$ cat config.mk
export PLATFORM = asap7
export DESIGN_NAME = soc_rst_seq_ctrl
export DESIGN_NICKNAME = d
export VERILOG_FILES = /design/src/rtl/soc_rst_seq_ctrl_pkg.sv /design/src/rtl/soc_rst_stagger.sv /design/src/rtl/soc_rst_seq_ctrl.sv
export SDC_FILE = /design/constraint.sdc
export NUM_CORES = 1
export LEC_CHECK = 0
export BUFFER_PORTS_ARGS = -buffer_cell BUFx4_ASAP7_75t_R
export CORE_MARGIN = 1.2
export CORE_UTILIZATION = 50
export CORNER = WC
export CTS_CLUSTER_SIZE = 25
export DETAILED_ROUTE_END_ITERATION = 8
export PLACE_DENSITY = 0.78
export SLEW_MARGIN = 10
export SYNTH_ARGS = -nofsm -noshare
export SYNTH_HDL_FRONTEND = slang
export SYNTH_SLANG_ARGS = --single-unit
$ cat constraint.sdc
# times in ps, capacitances in fF
create_clock -name clk_i -period 1460 [get_ports clk_i]
set_input_delay 292 -clock clk_i [delete_from_list [all_inputs] [get_ports clk_i]]
set_output_delay 292 -clock clk_i [all_outputs]
set_load 10 [all_outputs]
$ cat src/rtl/soc_rst_seq_ctrl_pkg.sv
// Shared definitions for the SoC reset sequencer: state encodings,
// the tohost pass code and a counter-width helper.
package soc_rst_seq_ctrl_pkg;

  typedef enum logic [2:0] {
    SEQ_HOLD     = 3'd0,
    SEQ_RELEASE  = 3'd1,
    SEQ_RUN      = 3'd2,
    SEQ_REASSERT = 3'd3,
    SEQ_DONE     = 3'd4
  } seq_state_e;

  localparam int unsigned TOHOST_PASS = 1;

  function automatic int unsigned cnt_w(input int unsigned max_val);
    return (max_val < 2) ? 1 : $clog2(max_val + 1);
  endfunction

endpackage

$ cat src/rtl/soc_rst_stagger.sv
// Per-hart staggered release mask: hart h is released h*STAGGER cycles
// after release_start rises; all_released flags the last hart's cycle.
module soc_rst_stagger
  import soc_rst_seq_ctrl_pkg::*;
#(
  parameter int unsigned NUM_HARTS = 1,
  parameter int unsigned STAGGER   = 2
) (
  input  logic                 clk_i,
  input  logic                 rst_i,
  input  logic                 release_start,
  output logic [NUM_HARTS-1:0] mask,
  output logic                 all_released
);

  localparam int unsigned LAST = (NUM_HARTS - 1) * STAGGER;
  localparam int unsigned CW   = cnt_w(LAST);

  logic [CW-1:0] rel_cnt;

  always_ff @(posedge clk_i) begin
    if (rst_i || !release_start) begin
      rel_cnt <= '0;
    end else if (rel_cnt != CW'(LAST)) begin
      rel_cnt <= rel_cnt + 1'b1;
    end
  end

  for (genvar h = 0; h < NUM_HARTS; h++) begin : g_mask
    if (h == 0) begin : g_first
      assign mask[h] = release_start;
    end else begin : g_rest
      assign mask[h] = release_start && (rel_cnt >= CW'(h * STAGGER));
    end
  end

  assign all_released = release_start && (rel_cnt == CW'(LAST));

endmodule

$ cat src/rtl/soc_rst_seq_ctrl.sv
// Programmable reset sequencer and tohost end-of-test monitor.
//   state    | meaning
//   HOLD     | all harts in reset for HOLD_CYCLES
//   RELEASE  | harts released one by one, STAGGER apart
//   RUN      | harts running, tohost snooped, run/watchdog counting
//   REASSERT | one-cycle mid-run reset, then back to HOLD
//   DONE     | test finished, harts halted, flags sticky until rst_i
module soc_rst_seq_ctrl
  import soc_rst_seq_ctrl_pkg::*;
#(
  parameter int unsigned       NUM_HARTS   = 1,
  parameter int unsigned       HOLD_CYCLES = 10,
  parameter int unsigned       STAGGER     = 2,
  parameter int unsigned       RUN_CYCLES  = 48,
  parameter int unsigned       NUM_RESETS  = 1,
  parameter int unsigned       WDOG_CYCLES = 1024,
  parameter int unsigned       ADDR_W      = 32,
  parameter int unsigned       DATA_W      = 32,
  parameter logic [ADDR_W-1:0] TOHOST_ADDR = ADDR_W'(32'h8000_1000)
) (
  input  logic                 clk_i,
  input  logic                 rst_i,
  input  logic                 bus_valid_i,
  input  logic                 bus_we_i,
  input  logic [ADDR_W-1:0]    bus_addr_i,
  input  logic [DATA_W-1:0]    bus_wdata_i,
  output logic [NUM_HARTS-1:0] core_rst_o,
  output logic [2:0]           phase_o,
  output logic                 done_o,
  output logic                 pass_o,
  output logic                 fail_o,
  output logic [DATA_W-2:0]    fail_code_o,
  output logic                 timeout_o,
  output logic [31:0]          cycle_cnt_o
);

  localparam int unsigned RL_W = cnt_w(NUM_RESETS);

  seq_state_e             state;
  logic [31:0]            hold_cnt;
  logic [31:0]            run_cnt;
  logic [RL_W-1:0]        resets_left;
  logic [NUM_HARTS-1:0]   rel_mask;
  logic                   all_released;
  logic                   tohost_wr;

  assign tohost_wr = bus_valid_i && bus_we_i && (bus_addr_i == TOHOST_ADDR)
                     && (bus_wdata_i != '0);
  assign phase_o   = state;

  soc_rst_stagger #(
    .NUM_HARTS(NUM_HARTS),
    .STAGGER  (STAGGER)
  ) u_stagger (
    .clk_i        (clk_i),
    .rst_i        (rst_i),
    .release_start(state == SEQ_RELEASE),
    .mask         (rel_mask),
    .all_released (all_released)
  );

  always_ff @(posedge clk_i) begin
    if (rst_i) begin
      state       <= SEQ_HOLD;
      core_rst_o  <= '1;
      done_o      <= 1'b0;
      pass_o      <= 1'b0;
      fail_o      <= 1'b0;
      fail_code_o <= '0;
      timeout_o   <= 1'b0;
      cycle_cnt_o <= '0;
      hold_cnt    <= '0;
      run_cnt     <= '0;
      resets_left <= RL_W'(NUM_RESETS);
    end else begin
      if (cycle_cnt_o != '1) cycle_cnt_o <= cycle_cnt_o + 1'b1;
      case (state)
        SEQ_HOLD: begin
          core_rst_o <= '1;
          if (hold_cnt == 32'(HOLD_CYCLES - 1)) begin
            hold_cnt <= '0;
            state    <= SEQ_RELEASE;
          end else begin
            hold_cnt <= hold_cnt + 1'b1;
          end
        end
        SEQ_RELEASE: begin
          core_rst_o <= ~rel_mask;
          if (all_released) state <= SEQ_RUN;
        end
        SEQ_RUN: begin
          core_rst_o <= '0;
          // A tohost write beats any counter expiry in the same cycle.
          if (tohost_wr) begin
            done_o <= 1'b1;
            if (bus_wdata_i == DATA_W'(TOHOST_PASS)) begin
              pass_o <= 1'b1;
            end else if (bus_wdata_i[0]) begin
              fail_o      <= 1'b1;
              fail_code_o <= bus_wdata_i[DATA_W-1:1];
            end
            state <= SEQ_DONE;
          end else if (resets_left != '0 && run_cnt == 32'(RUN_CYCLES - 1)) begin
            resets_left <= resets_left - 1'b1;
            state       <= SEQ_REASSERT;
          end else if (resets_left == '0 && run_cnt == 32'(WDOG_CYCLES - 1)) begin
            timeout_o <= 1'b1;
            done_o    <= 1'b1;
            state     <= SEQ_DONE;
          end else begin
            run_cnt <= run_cnt + 1'b1;
          end
        end
        SEQ_REASSERT: begin
          core_rst_o <= '1;
          run_cnt    <= '0;
          state      <= SEQ_HOLD;
        end
        SEQ_DONE: begin
          core_rst_o <= '1;
        end
        default: begin
          core_rst_o <= '1;
          state      <= SEQ_HOLD;
        end
      endcase
    end
  end

endmodule

Yosys cells after proc, flatten, opt, wreduce, memory -nomap -nowiden. Cells that the tools add are included.

Add/sub/neg operators: 5. Equality and inequality tests: 17. Muxes and demuxes: 15. Bitwise operators: 7. Reduce and logical (&&, ||, !) cells: 20.

Operators by type and width (number): two-way mux 32 bit (4); adder 32 x 1 -> 32 bit (second input constant) (3); one-hot mux 32 bit (2 select lines) (1); equality test 32 x 1 -> 1 bit (second input constant) (1); equality test 32 x 10 -> 1 bit (second input constant) (1); equality test 32 bit (second input constant) (1); equality test 32 x 4 -> 1 bit (second input constant) (1); equality test 32 x 6 -> 1 bit (second input constant) (1); inequality test 32 bit (second input constant) (1); nonzero test 32 bit (1); AND reduction 4 bit (4); two-way mux 3 bit (5); one-hot mux 3 bit (4 select lines) (1); inequality test 2 bit (second input constant) (5); AND reduction 3 bit (3); inverter 1 bit (7); equality test 3 x 2 -> 1 bit (second input constant) (2); logical AND 1 bit (6); inequality test 4 bit (second input constant) (1); nonzero test 2 bit (2); equality test 3 x 1 -> 1 bit (second input constant) (1); equality test 3 bit (second input constant) (1); logical NOT 3 bit (1); two-way mux 1 bit (3); 7 further kinds (7).

Register bits after elaboration: 137. Logic and storage cells: 76.

Depth between registers and ports, before layout. Gate-level depths: netlist (run 1).

Word-level depth: 6. Depth in mapped cells: 10.

Cells and area by module. Synthesis (run 1) repeated with hierarchy kept, for this count alone.

Cells, all modules: 756. Area total of the unflattened synthesis: 96.957 sq um.

By module, submodules not included: soc_rst_seq_ctrl (times used 1, cells each 752, area an instance 96.403 sq um, sequential area each 39.658 sq um); soc_rst_stagger (times used 1, cells each 4, area an instance 0.554 sq um, sequential area each 0.292 sq um).

Least setup slack after synthesis (run 1). Ideal clock, no wire load.

Kind: input to register. Start point: input bus_addr_i[1]. End point: register fail_code_o[0]. Data arrival time: 754.5 ps. Data required time: 1432.4 ps. Setup slack: 677.9 ps. Stages: 10. Buffers on the path: 3. Cells stage by stage: OR4x1 OR5x1 OR2x2 OR3x1 OR4x1 BUFx2 BUFx3 NAND2x1 OA211x2 BUFx2.

Word-level cells in the longest chain between the ends: 4.

RTL lines: from (decl) (RTL line soc_rst_seq_ctrl.sv:25) `input logic [ADDR_W-1:0] bus_addr_i,`; equality test 32 bit (RTL line soc_rst_seq_ctrl.sv:47) `assign tohost_wr = bus_valid_i && bus_we_i && (bus_addr_i == TOHOST_ADDR)`; logical AND 1 bit (RTL line soc_rst_seq_ctrl.sv:47); logical AND 1 bit (RTL line soc_rst_seq_ctrl.sv:48) `&& (bus_wdata_i != '0);`; AND reduction 4 bit (no line); to (signal assigned) (RTL line soc_rst_seq_ctrl.sv:100) `fail_code_o <= bus_wdata_i[DATA_W-1:1];`; to (decl) (RTL line soc_rst_seq_ctrl.sv:32) `output logic [DATA_W-2:0] fail_code_o,`.

No other way between the ends. A chain may end at the register's enable or synchronous reset.

Worst setup path in the final report (run 1).
Start point: input bus_addr_i[17]. End point: register fail_code_o[10].

The elaborated chain is that of the path after synthesis.

==> results of run 1 <==
-- power by group --
part / internal (mW) / total (mW) / leakage (nW) / switching (mW)
sequential: 0.0880 / 0.0889 / 347 / 0.000540
combinational: 0.00434 / 0.00907 / 1270 / 0.00347
clock: 0.0690 / 0.104 / 132 / 0.0347
total: 0.161 / 0.202 / 1750 / 0.0387
-- per-stage QoR --
stage / cell area [µm²] / setup WS, ps / util (%)
2_1_floorplan: 98.81 / 677.9 / -
3_3_place_gp: 110.4 / 611.2 / 57.32
3_5_place_dp: 110.4 / 606.2 / 57.32
4_1_cts: 116.7 / 722.8 / 60.62
5_1_grt: 116.7 / 713.6 / 60.62
6_report: 116.7 / 714.7 / 60.62
-- state kept, by name, indices dropped and copies added (netlist names), 3 cells and up --
register / count
fail_code_o: 31
cycle_cnt_o: 32
hold_cnt: 32
run_cnt: 32
phase_o: 3
-- kinds of logic after synthesis --
family | Yosys count | synth area share (%)
other cells | 1 | 0.04427
simple gates | 334 | 31.74
buf+inv | 172 | 10.02
xor+xnor | 23 | 3.733
flops | 137 | 40.43
compound gates | 117 | 14.03
-- worst max-delay path by stage --
stage | from | end | slack (ps) | cells after the start
after floorplan | bus_addr_i[1] | fail_code_o[0]$_SDFFE_PP0P_ | 678 | 10
after global placement | bus_addr_i[1] | fail_code_o[10]$_SDFFE_PP0P_ | 611 | 9
after detailed placement | bus_wdata_i[11] | run_cnt[28]$_SDFFE_PP0P_ | 606 | 9
after CTS | bus_wdata_i[11] | run_cnt[28]$_SDFFE_PP0P_ | 723 | 9
after global routing | bus_addr_i[1] | fail_code_o[7]$_SDFFE_PP0P_ | 714 | 9
final | bus_addr_i[17] | fail_code_o[10]$_SDFFE_PP0P_ | 715 | 9
-- layout make-up --
cell class / instances / area share (%)
clock buffer: 26 / 5.108
multi-input combinational: 474 / 41.90
tap: 102 / 2.548
tie: 1 / 0.03747
inverter: 95 / 3.584
sequential: 137 / 34.22
timing repair buffer: 141 / 12.26
clock inverter: 5 / 0.3372
-- layout by cell type, fill, tap and decap left out, types with 11 or more instances in the layout --
cell type,Yosys,layout
BUFx4,0,139
AND2x2,25,25
OAI21x1,23,23
OR5x1,15,15
XOR2x2,15,15
OR2x2,31,31
OR3x1,53,53
OA211x2,44,44
NAND2x1,63,63
AO21x1,19,19
AND3x1,54,54
AND4x1,11,11
BUFx10,0,19
INVx1,95,94
NOR2x1,21,21
OR4x1,39,39
DFFHQNx1,137,137
-- per-layer routing --
| metal | routed length [µm] | GRT usage [%] |
|---|---|---|
| M2 | 704 | 17.71 |
| M3 | 787 | 14.67 |
| M4 | 226 | 5.055 |
| M5 | 81 | 2.484 |
| M6 | 1 | 0 |
| M7 | 0 | 0 |
==> impl_metrics.yaml, run 1 <==
run_status:
  status: "finished, final reports clean"
floorplanning:
  initial_core_util_pct: 51.31
  floorplan.die_area_um2: 270.8
  die_h_um: 16.46
  dieWidth_um: 16.46
  pin_count: 139
  rows: 51
  core_um2: 192.6
timing:
  hold_slack_ps: 80.49
  slew_headroom_pct: 13.12
  min_period_ps: 745.3
  post-route-period-util_pct: 51.05
  skew_ps: 8.300
  hold_viol: 0
  worst_pin_slew_ps: 278.0
  slew_violations: 0
  rsz0062_at_grt: "false"
  finalSetupViolations: 0
  fmax_mhz: 1342
  fin_tns_setup_ps: 0
worst_setup_path:
  crit_top_cell: "OR4x1"
  cp-start-kind: "input pin"
  slowest_stage: "BUFx3"
  required_ps: 1550
  reg2reg_slack_ps: 806
  cpLargestDelayFamily: "simple AND/OR/NAND/NOR gates"
  rr_worst_depth: 8
  critPathMaxStageDelay_ps: 102
  worstReg2RegEnd: "run_cnt[29]$_SDFFE_PP0P_"
  regToRegStartpoint: "run_cnt[0]$_SDFFE_PP0P_"
  worstPathArrival_ps: 835
  crit_buf_inv: 2
  endpoint_kind: "flip-flop"
  cp_cell_sequence: "BUFx4 > OR4x1 > OR5x1 > OR2x2 > OR3x1 > OR4x1 > BUFx3 > NAND2x1 > OA211x2"
  crit_type: "in2reg"
  worst-path-max-fanout: 63
cts:
  ctsResizeCount: 0
  clock_path_buffers: 2
  cts_root_buffer: "BUFx4"
  cts.sinks: 137
  clk_latency_ps: 123
  hold_buffers: 0
  path_clk_slew_ps: 22
  cts_made_buffers: 17
  tritoncts: "built"
  htreeDepth: 4
  cts_setup_buffers: 0
route:
  finalWirelength_um: 1802
  wl_per_cell_um: 1.837
  drt_first_pass_iters: 4
  ant_nets: 0
  drt-initial-drc-count: 145
  vias: 6833
  drc_errors: 0
  viasPerCell: 6.965
logic_synthesis:
  synth.area.top_cells: "DFFHQNx1 (40%), NAND2x1 (5.6%), BUFx2 (5.3%), OA211x2 (5.2%), AND3x1 (4.8%)"
  synth_area_um2: 98.81
  yosysSeqAreaShare_pct: 40.43
  ys.warnings.count: 1
  synthArstFlopShare_pct: 0
  synth_common_cells: "DFFHQNx1 (137), INVx1 (95), BUFx2 (72), NAND2x1 (63), AND3x1 (54)"
  synth_flop_cell: "DFFHQNx1"
  synthMostInstantiatedCell: "DFFHQNx1"
  yosysTopAreaCellShare_pct: 40.43
  synthCells: 784
  ys_ff_latch: 137
  syn_avg_cell_area_um2: 0.1260
  synth_nets: 852
  yosys.cell_types.count: 32
  yosys.area.top_type: "DFFHQNx1"
global_routing:
  grt_overflow: 0
  grt_max_degree: 64
  track_usage_pct: 8.087
  grt_pass1_wl_um: 2899
  grt_pass1_vias: 6450
power:
  p_per_area_nw_per_um2: 1728
  p_leak_nw: 1746
  vdd_drop_max_mv: 0.8307
  power_mw: 0.2018
min_path:
  hp-class: "reg2reg"
  min_from: "done_o$_SDFFE_PP0P_"
  min_path_cells: 1
  hold_end: "done_o$_SDFFE_PP0P_"
finish:
  areaGrowthSynthToFinish_pct: 18.15
  antenna_cells: 0
  regArea_um2: 39.95
  n_fill_cell: 980
  nets: 935
  drive_gt1_share_pct: 35.49
  layoutNonFillerInstCount: 981
  multi_input_area_um2: 48.92
placement:
  place_inst: 950
  gp_congestion: 0.5454
  dp_hpwl_um: 1331
  io_buffers: 138
flow_run:
  drv_cap: 0
Note: power is estimated with default switching activity, not from simulation.
==> inputs of run 2 (changes only) <==
--- a/config.mk
+++ b/config.mk
@@ -11,7 +11,7 @@
 export CORNER = WC
 export CTS_CLUSTER_SIZE = 25
 export DETAILED_ROUTE_END_ITERATION = 8
-export PLACE_DENSITY = 0.78
+export PLACE_DENSITY = 0.81
 export SLEW_MARGIN = 10
 export SYNTH_ARGS = -nofsm -noshare
 export SYNTH_HDL_FRONTEND = slang
==> constraint.sdc (replaced) <==
# times in ps, capacitances in fF
create_clock -name clk_i -period 660 [get_ports clk_i]
set_input_delay 132 -clock clk_i [delete_from_list [all_inputs] [get_ports clk_i]]
set_output_delay 132 -clock clk_i [all_outputs]
set_load 10 [all_outputs]
==> impl_metrics.yaml, run 2 (same netlist as run 1, synthesis figures left out) <==
finish:
  nets: 943
  reg_top3: "cycle_cnt_o x32, hold_cnt x32, run_cnt x32"
  final_common_cell: "BUFx4"
  mostFrequentLayoutCells: "BUFx4 (139), DFFHQNx1 (137), INVx1 (94)"
  areaGrowthSynthToFinish_pct: 18.74
  n_fill_cell: 995
  antenna_cells: 0
  final_area_um2: 117.3
  drive_gt1_share_pct: 36.15
worst_setup_path:
  cp-start-kind: "flip-flop"
  critPathMaxStageDelay_ps: 104
  rr_worst_depth: 7
  regToRegStartpoint: "run_cnt[0]$_SDFFE_PP0P_"
  slowest_stage: "DFFHQNx1"
  reg2reg_slack_ps: 59
  required_ps: 757
  crit_cells: 7
  crit_start: "run_cnt[0]$_SDFFE_PP0P_"
  worstReg2RegEnd: "run_cnt[31]$_SDFFE_PP0P_"
  cp_cell_sequence: "OR4x2 > OR5x1 > OR5x1 > OR3x1 > OR3x1 > OAI21x1 > AND3x2"
  worst-path-max-fanout: 8
  critPathCapture: "run_cnt[31]$_SDFFE_PP0P_"
  cpLargestDelayFamily: "simple AND/OR/NAND/NOR gates"
  crit_type: "reg2reg"
  endpoint_kind: "flip-flop"
  worstPathArrival_ps: 697
  crit_buf_inv: 0
timing:
  worst_pin_slew_ps: 234.5
  rsz0062_at_grt: "false"
  slew_violations: 0
  post-route-period-util_pct: 91.02
  hold_viol: 0
  skew_ps: 10.39
  slew_headroom_pct: 26.72
  fmax_mhz: 1665
  setup_slack_ps: 59.27
  min_period_ps: 600.7
  fin_tns_setup_ps: 0
  finalSetupViolations: 0
floorplanning:
  floorplan.die_area_um2: 270.8
  die_h_um: 16.46
  rows: 51
  dieWidth_um: 16.46
  initial_core_util_pct: 51.31
  core_um2: 192.6
  pin_count: 139
placement:
  gp_congestion: 0.5616
  io_buffers: 138
  post_dp_cell_area_um2: 111.2
  place_ws_ps: 30.27
  dp_hpwl_um: 1355
power:
  p_sw_share_pct: 21.05
  p_seq_share_pct: 45.7
  p_sw_mw: 0.09039
  p_leak_nw: 1757
  p_per_area_nw_per_um2: 3660
  clkPwrFrac_pct: 49.9
  p_int_mw: 0.3372
  pwr-share-comb_pct: 4.4
  vdd_drop_max_mv: 1.969
global_routing:
  grt_pass1_vias: 6532
  grt_max_degree: 46
  track_usage_pct: 8.345
  grt_overflow: 0
  grt_pass1_wl_um: 2982
route:
  finalWirelength_um: 1832
  viasPerCell: 7.001
  drc_errors: 0
  wl_per_cell_um: 1.851
  ant_nets: 0
  drt-initial-drc-count: 191
  drt_first_pass_iters: 4
  vias: 6931
min_path:
  min_path_cells: 2
  hp-class: "in2reg"
cts:
  clk_latency_ps: 124
  htreeDepth: 4
  hold_buffers: 0
  cts_root_buffer: "BUFx4"
  clock_path_buffers: 2
  cts.sinks: 137
  tritoncts: "built"
  cts_setup_buffers: 0
  cts_made_buffers: 17
  ctsResizeCount: 0
  path_clk_slew_ps: 23
run_status:
  status: "finished, final reports clean"
flow_run:
  drv_cap: 0
## run 2: changes by cell type in the layout (fill, tap and decap cells not counted), sizes merged
| cell | before | now |
|---|---|---|
| INV | 100 | 103 |
| BUF | 167 | 172 |
| CKINVDC | 0 | 1 |
## run 2: area by class of cell
cell class                 instances  area [µm²]  area share [%]
clock buffer                      23       5.059           4.312
clock inverter                     9       1.035          0.8823
inverter                          95       4.184           3.567
multi-input combinational        474       48.92           41.69
sequential                       137       39.95           34.05
tap                              102       2.974           2.535
tie                                1     0.04374         0.03728
timing repair buffer             149       15.16           12.92
## run 2: per-layer routing
metal | wire (µm) | vias to the layer above | GRT usage (%)
M4 | 228 | 73 | 4.806
M6 | 0 | 0 | 0
M7 | 0 | - | 0
M3 | 804 | 399 | 15.04
M1 | - | 2841 | -
M5 | 74 | 0 | 2.560
M2 | 724 | 3618 | 18.77
## run 2: how the worst min path moves through the flow
stage	startpoint	to	slack, ps
after detailed placement	done_o$_SDFFE_PP0P_	done_o$_SDFFE_PP0P_	81
after global placement	done_o$_SDFFE_PP0P_	done_o$_SDFFE_PP0P_	80
after floorplan	done_o$_SDFFE_PP0P_	done_o$_SDFFE_PP0P_	77
after global routing	rst_i	done_o$_SDFFE_PP0P_	52
final	rst_i	done_o$_SDFFE_PP0P_	56
after CTS	rst_i	done_o$_SDFFE_PP0P_	56
## run 2: through the flow
stage          hold WS, ps  cells  utilization (%)  total power, mW
2_1_floorplan        76.61    784                -           0.2114
6_report             55.89    990            60.92           0.4294
3_5_place_dp         80.78    958            57.76           0.2215
5_1_grt              52.23    990            60.92           0.4389
4_1_cts              56.02    990            60.92           0.4311
3_3_place_gp         80.30    958            57.76           0.2214
## run 2: power by group through the flow
| stage | clock network [mW] | registers, mW | logic (mW) |
|---|---|---|---|
| after floorplan | 0 | 0.202 | 0.00929 |
| after global placement | 0 | 0.203 | 0.0187 |
| after detailed placement | 0 | 0.203 | 0.0188 |
| after CTS | 0.216 | 0.196 | 0.0188 |
| after global routing | 0.223 | 0.196 | 0.0196 |
| final | 0.214 | 0.196 | 0.0188 |
==> inputs of run 3 (changes only) <==
==> constraint.sdc (replaced) <==
# times in ps, capacitances in fF
create_clock -name clk_i -period 660 [get_ports clk_i]
set_input_delay 33 -clock clk_i [delete_from_list [all_inputs] [get_ports clk_i]]
set_output_delay 33 -clock clk_i [all_outputs]
set_load 10 [all_outputs]
==> impl_metrics.yaml, run 3 (same netlist as run 1, synthesis figures left out) <==
route:
  drt-initial-drc-count: 222
  ant_nets: 0
  viasPerCell: 6.808
  wl_m4_um: 231
  drt_first_pass_iters: 4
  finalWirelength_um: 1934
  routedLengthm2_um: 750
  vias: 7169
  wl_per_cell_um: 1.837
  drc_errors: 0
  wl_m3_um: 878
finish:
  final_common_cell: "BUFx4"
  layoutNonFillerInstCount: 1053
  mostFrequentLayoutCells: "BUFx4 (139), DFFHQNx1 (137), INVx1 (94)"
  n_fill_cell: 937
  areaGrowthSynthToFinish_pct: 22.95
  reg_top3: "cycle_cnt_o x32, hold_cnt x32, run_cnt x32"
  nets: 1006
  antenna_cells: 0
  final_util_pct: 63.08
  drive_gt1_share_pct: 40.38
power:
  p_int_mw: 0.3316
  p_sw_mw: 0.09187
  pwr-share-comb_pct: 5.6
  p_seq_share_pct: 46.1
  vdd_drop_max_mv: 1.707
  p_per_area_nw_per_um2: 3501
  p_sw_share_pct: 21.60
  p_leak_nw: 1801
  clkPwrFrac_pct: 48.2
timing:
  finalSetupViolations: 0
  skew_ps: 8.531
  hold_viol: 0
  rsz0062_at_grt: "false"
  fmax_mhz: 1694
  slew_headroom_pct: 21.69
  slew_violations: 0
  post-route-period-util_pct: 89.42
  setup_slack_ps: 69.81
  hold_slack_ps: 18.47
  min_period_ps: 590.2
  fin_tns_setup_ps: 0
  worst_pin_slew_ps: 250.6
global_routing:
  grt_overflow: 0
  grtUsagem2_pct: 19.12
  grt_max_degree: 77
  grtUsagem3_pct: 16.44
  grt_pass1_wl_um: 3095
  use_m4_pct: 4.762
  track_usage_pct: 8.732
  grt-busiest-layer: "M2"
  grt_pass1_vias: 6773
min_path:
  min_path_cells: 4
  hp-class: "in2reg"
  min_from: "bus_wdata_i[0]"
  hold_end: "pass_o$_SDFFE_PP0P_"
worst_setup_path:
  crit_type: "reg2reg"
  regToRegStartpoint: "run_cnt[0]$_SDFFE_PP0P_"
  cp_cell_sequence: "OR4x2 > OR5x1 > OR5x1 > OR3x1 > OR3x1 > OAI21x1 > AND3x2"
  reg2reg_slack_ps: 70
  worst-path-max-fanout: 8
  critPathMaxStageDelay_ps: 102
  endpoint_kind: "flip-flop"
  cp-start-kind: "flip-flop"
  worstReg2RegEnd: "run_cnt[31]$_SDFFE_PP0P_"
  worstPathArrival_ps: 688
  slowest_stage: "DFFHQNx1"
  rr_worst_depth: 7
  required_ps: 757
cts:
  path_clk_slew_ps: 22
  cts.sinks: 137
  hold_buffers: 66
  tritoncts: "built"
  cts_setup_buffers: 0
  ctsResizeCount: 0
  htreeDepth: 4
  cts_root_buffer: "BUFx4"
  clk_latency_ps: 123
  clock_path_buffers: 2
  cts_made_buffers: 17
placement:
  place_ws_ps: 76.86
  place_inst: 955
  dp_hpwl_um: 1366
  gp_congestion: 0.5509
  io_buffers: 138
floorplanning:
  core_um2: 192.6
  dieWidth_um: 16.46
  floorplan.die_area_um2: 270.8
  pin_count: 139
  die_h_um: 16.46
  rows: 51
  initial_core_util_pct: 51.31
flow_run:
  drv_cap: 0
run_status:
  status: "finished, final reports clean"
==> run 3: cell count changes in the layout (fill, tap and decap cells not counted) <==
| cell | before | now |
|---|---|---|
| BUFx6f | 3 | 1 |
| BUFx4f | 0 | 1 |
| BUFx3 | 1 | 0 |
| INVx6 | 1 | 2 |
| BUFx2 | 6 | 72 |
| BUFx24 | 2 | 1 |
| INVx3 | 5 | 4 |
==> run 3: worst max path at each step <==
stage / start / end / slack [ps] / depth (start not counted)
2_1_floorplan: run_cnt[0]$_SDFFE_PP0P_ / run_cnt[31]$_SDFFE_PP0P_ / 69 / 8
3_3_place_gp: run_cnt[0]$_SDFFE_PP0P_ / run_cnt[31]$_SDFFE_PP0P_ / 82 / 7
3_5_place_dp: run_cnt[0]$_SDFFE_PP0P_ / run_cnt[31]$_SDFFE_PP0P_ / 77 / 7
4_1_cts: run_cnt[0]$_SDFFE_PP0P_ / run_cnt[31]$_SDFFE_PP0P_ / 74 / 7
5_1_grt: run_cnt[0]$_SDFFE_PP0P_ / run_cnt[31]$_SDFFE_PP0P_ / 60 / 7
6_report: run_cnt[0]$_SDFFE_PP0P_ / run_cnt[31]$_SDFFE_PP0P_ / 70 / 7
==> run 3: stage by stage <==
| step | total power [mW] | instance area [µm²] |
|---|---|---|
| after floorplan | 0.2114 | 98.81 |
| after global placement | 0.2212 | 110.9 |
| final | 0.4253 | 121.5 |
| after global routing | 0.4345 | 121.5 |
| after detailed placement | 0.2213 | 110.9 |
| after CTS | 0.4267 | 121.5 |
==> run 3: layout make-up <==
type                            count  area [µm²]  area share (%)
Timing Repair Buffer              212       19.60           16.13
Tap cell                          102       2.974           2.448
Clock buffer                       23       4.739           3.901
Multi-Input combinational cell    474       48.92           40.27
Sequential cell                   137       39.95           32.89
Clock inverter                      9       1.079          0.8881
Tie cell                            1     0.04374         0.03601
Inverter                           95       4.184           3.445
==> run 3: power groups by stage <==
stage,combinational [mW],sequential [mW],clock [mW]
floorplan,0.00929,0.202,0
global placement,0.0185,0.203,0
detailed placement,0.0186,0.203,0
CTS,0.0238,0.196,0.207
global route,0.0250,0.196,0.214
finish,0.0240,0.196,0.205
==> run 3: routing by layer <==
layer  share of wire, %  up-vias
M3                   45      410
M6                    0        0
M1                    -     2967
M7                    0        -
M2                   39     3706
M4                   12       86
M5                  3.8        0
==> run 3: critical path: cells and delay by family (launching register included) <==
kind             cells  cell delay [ps]
flip-flops           1              102
AO/OA/AOI/OAI        1               22
AND/OR/NAND/NOR      6              440
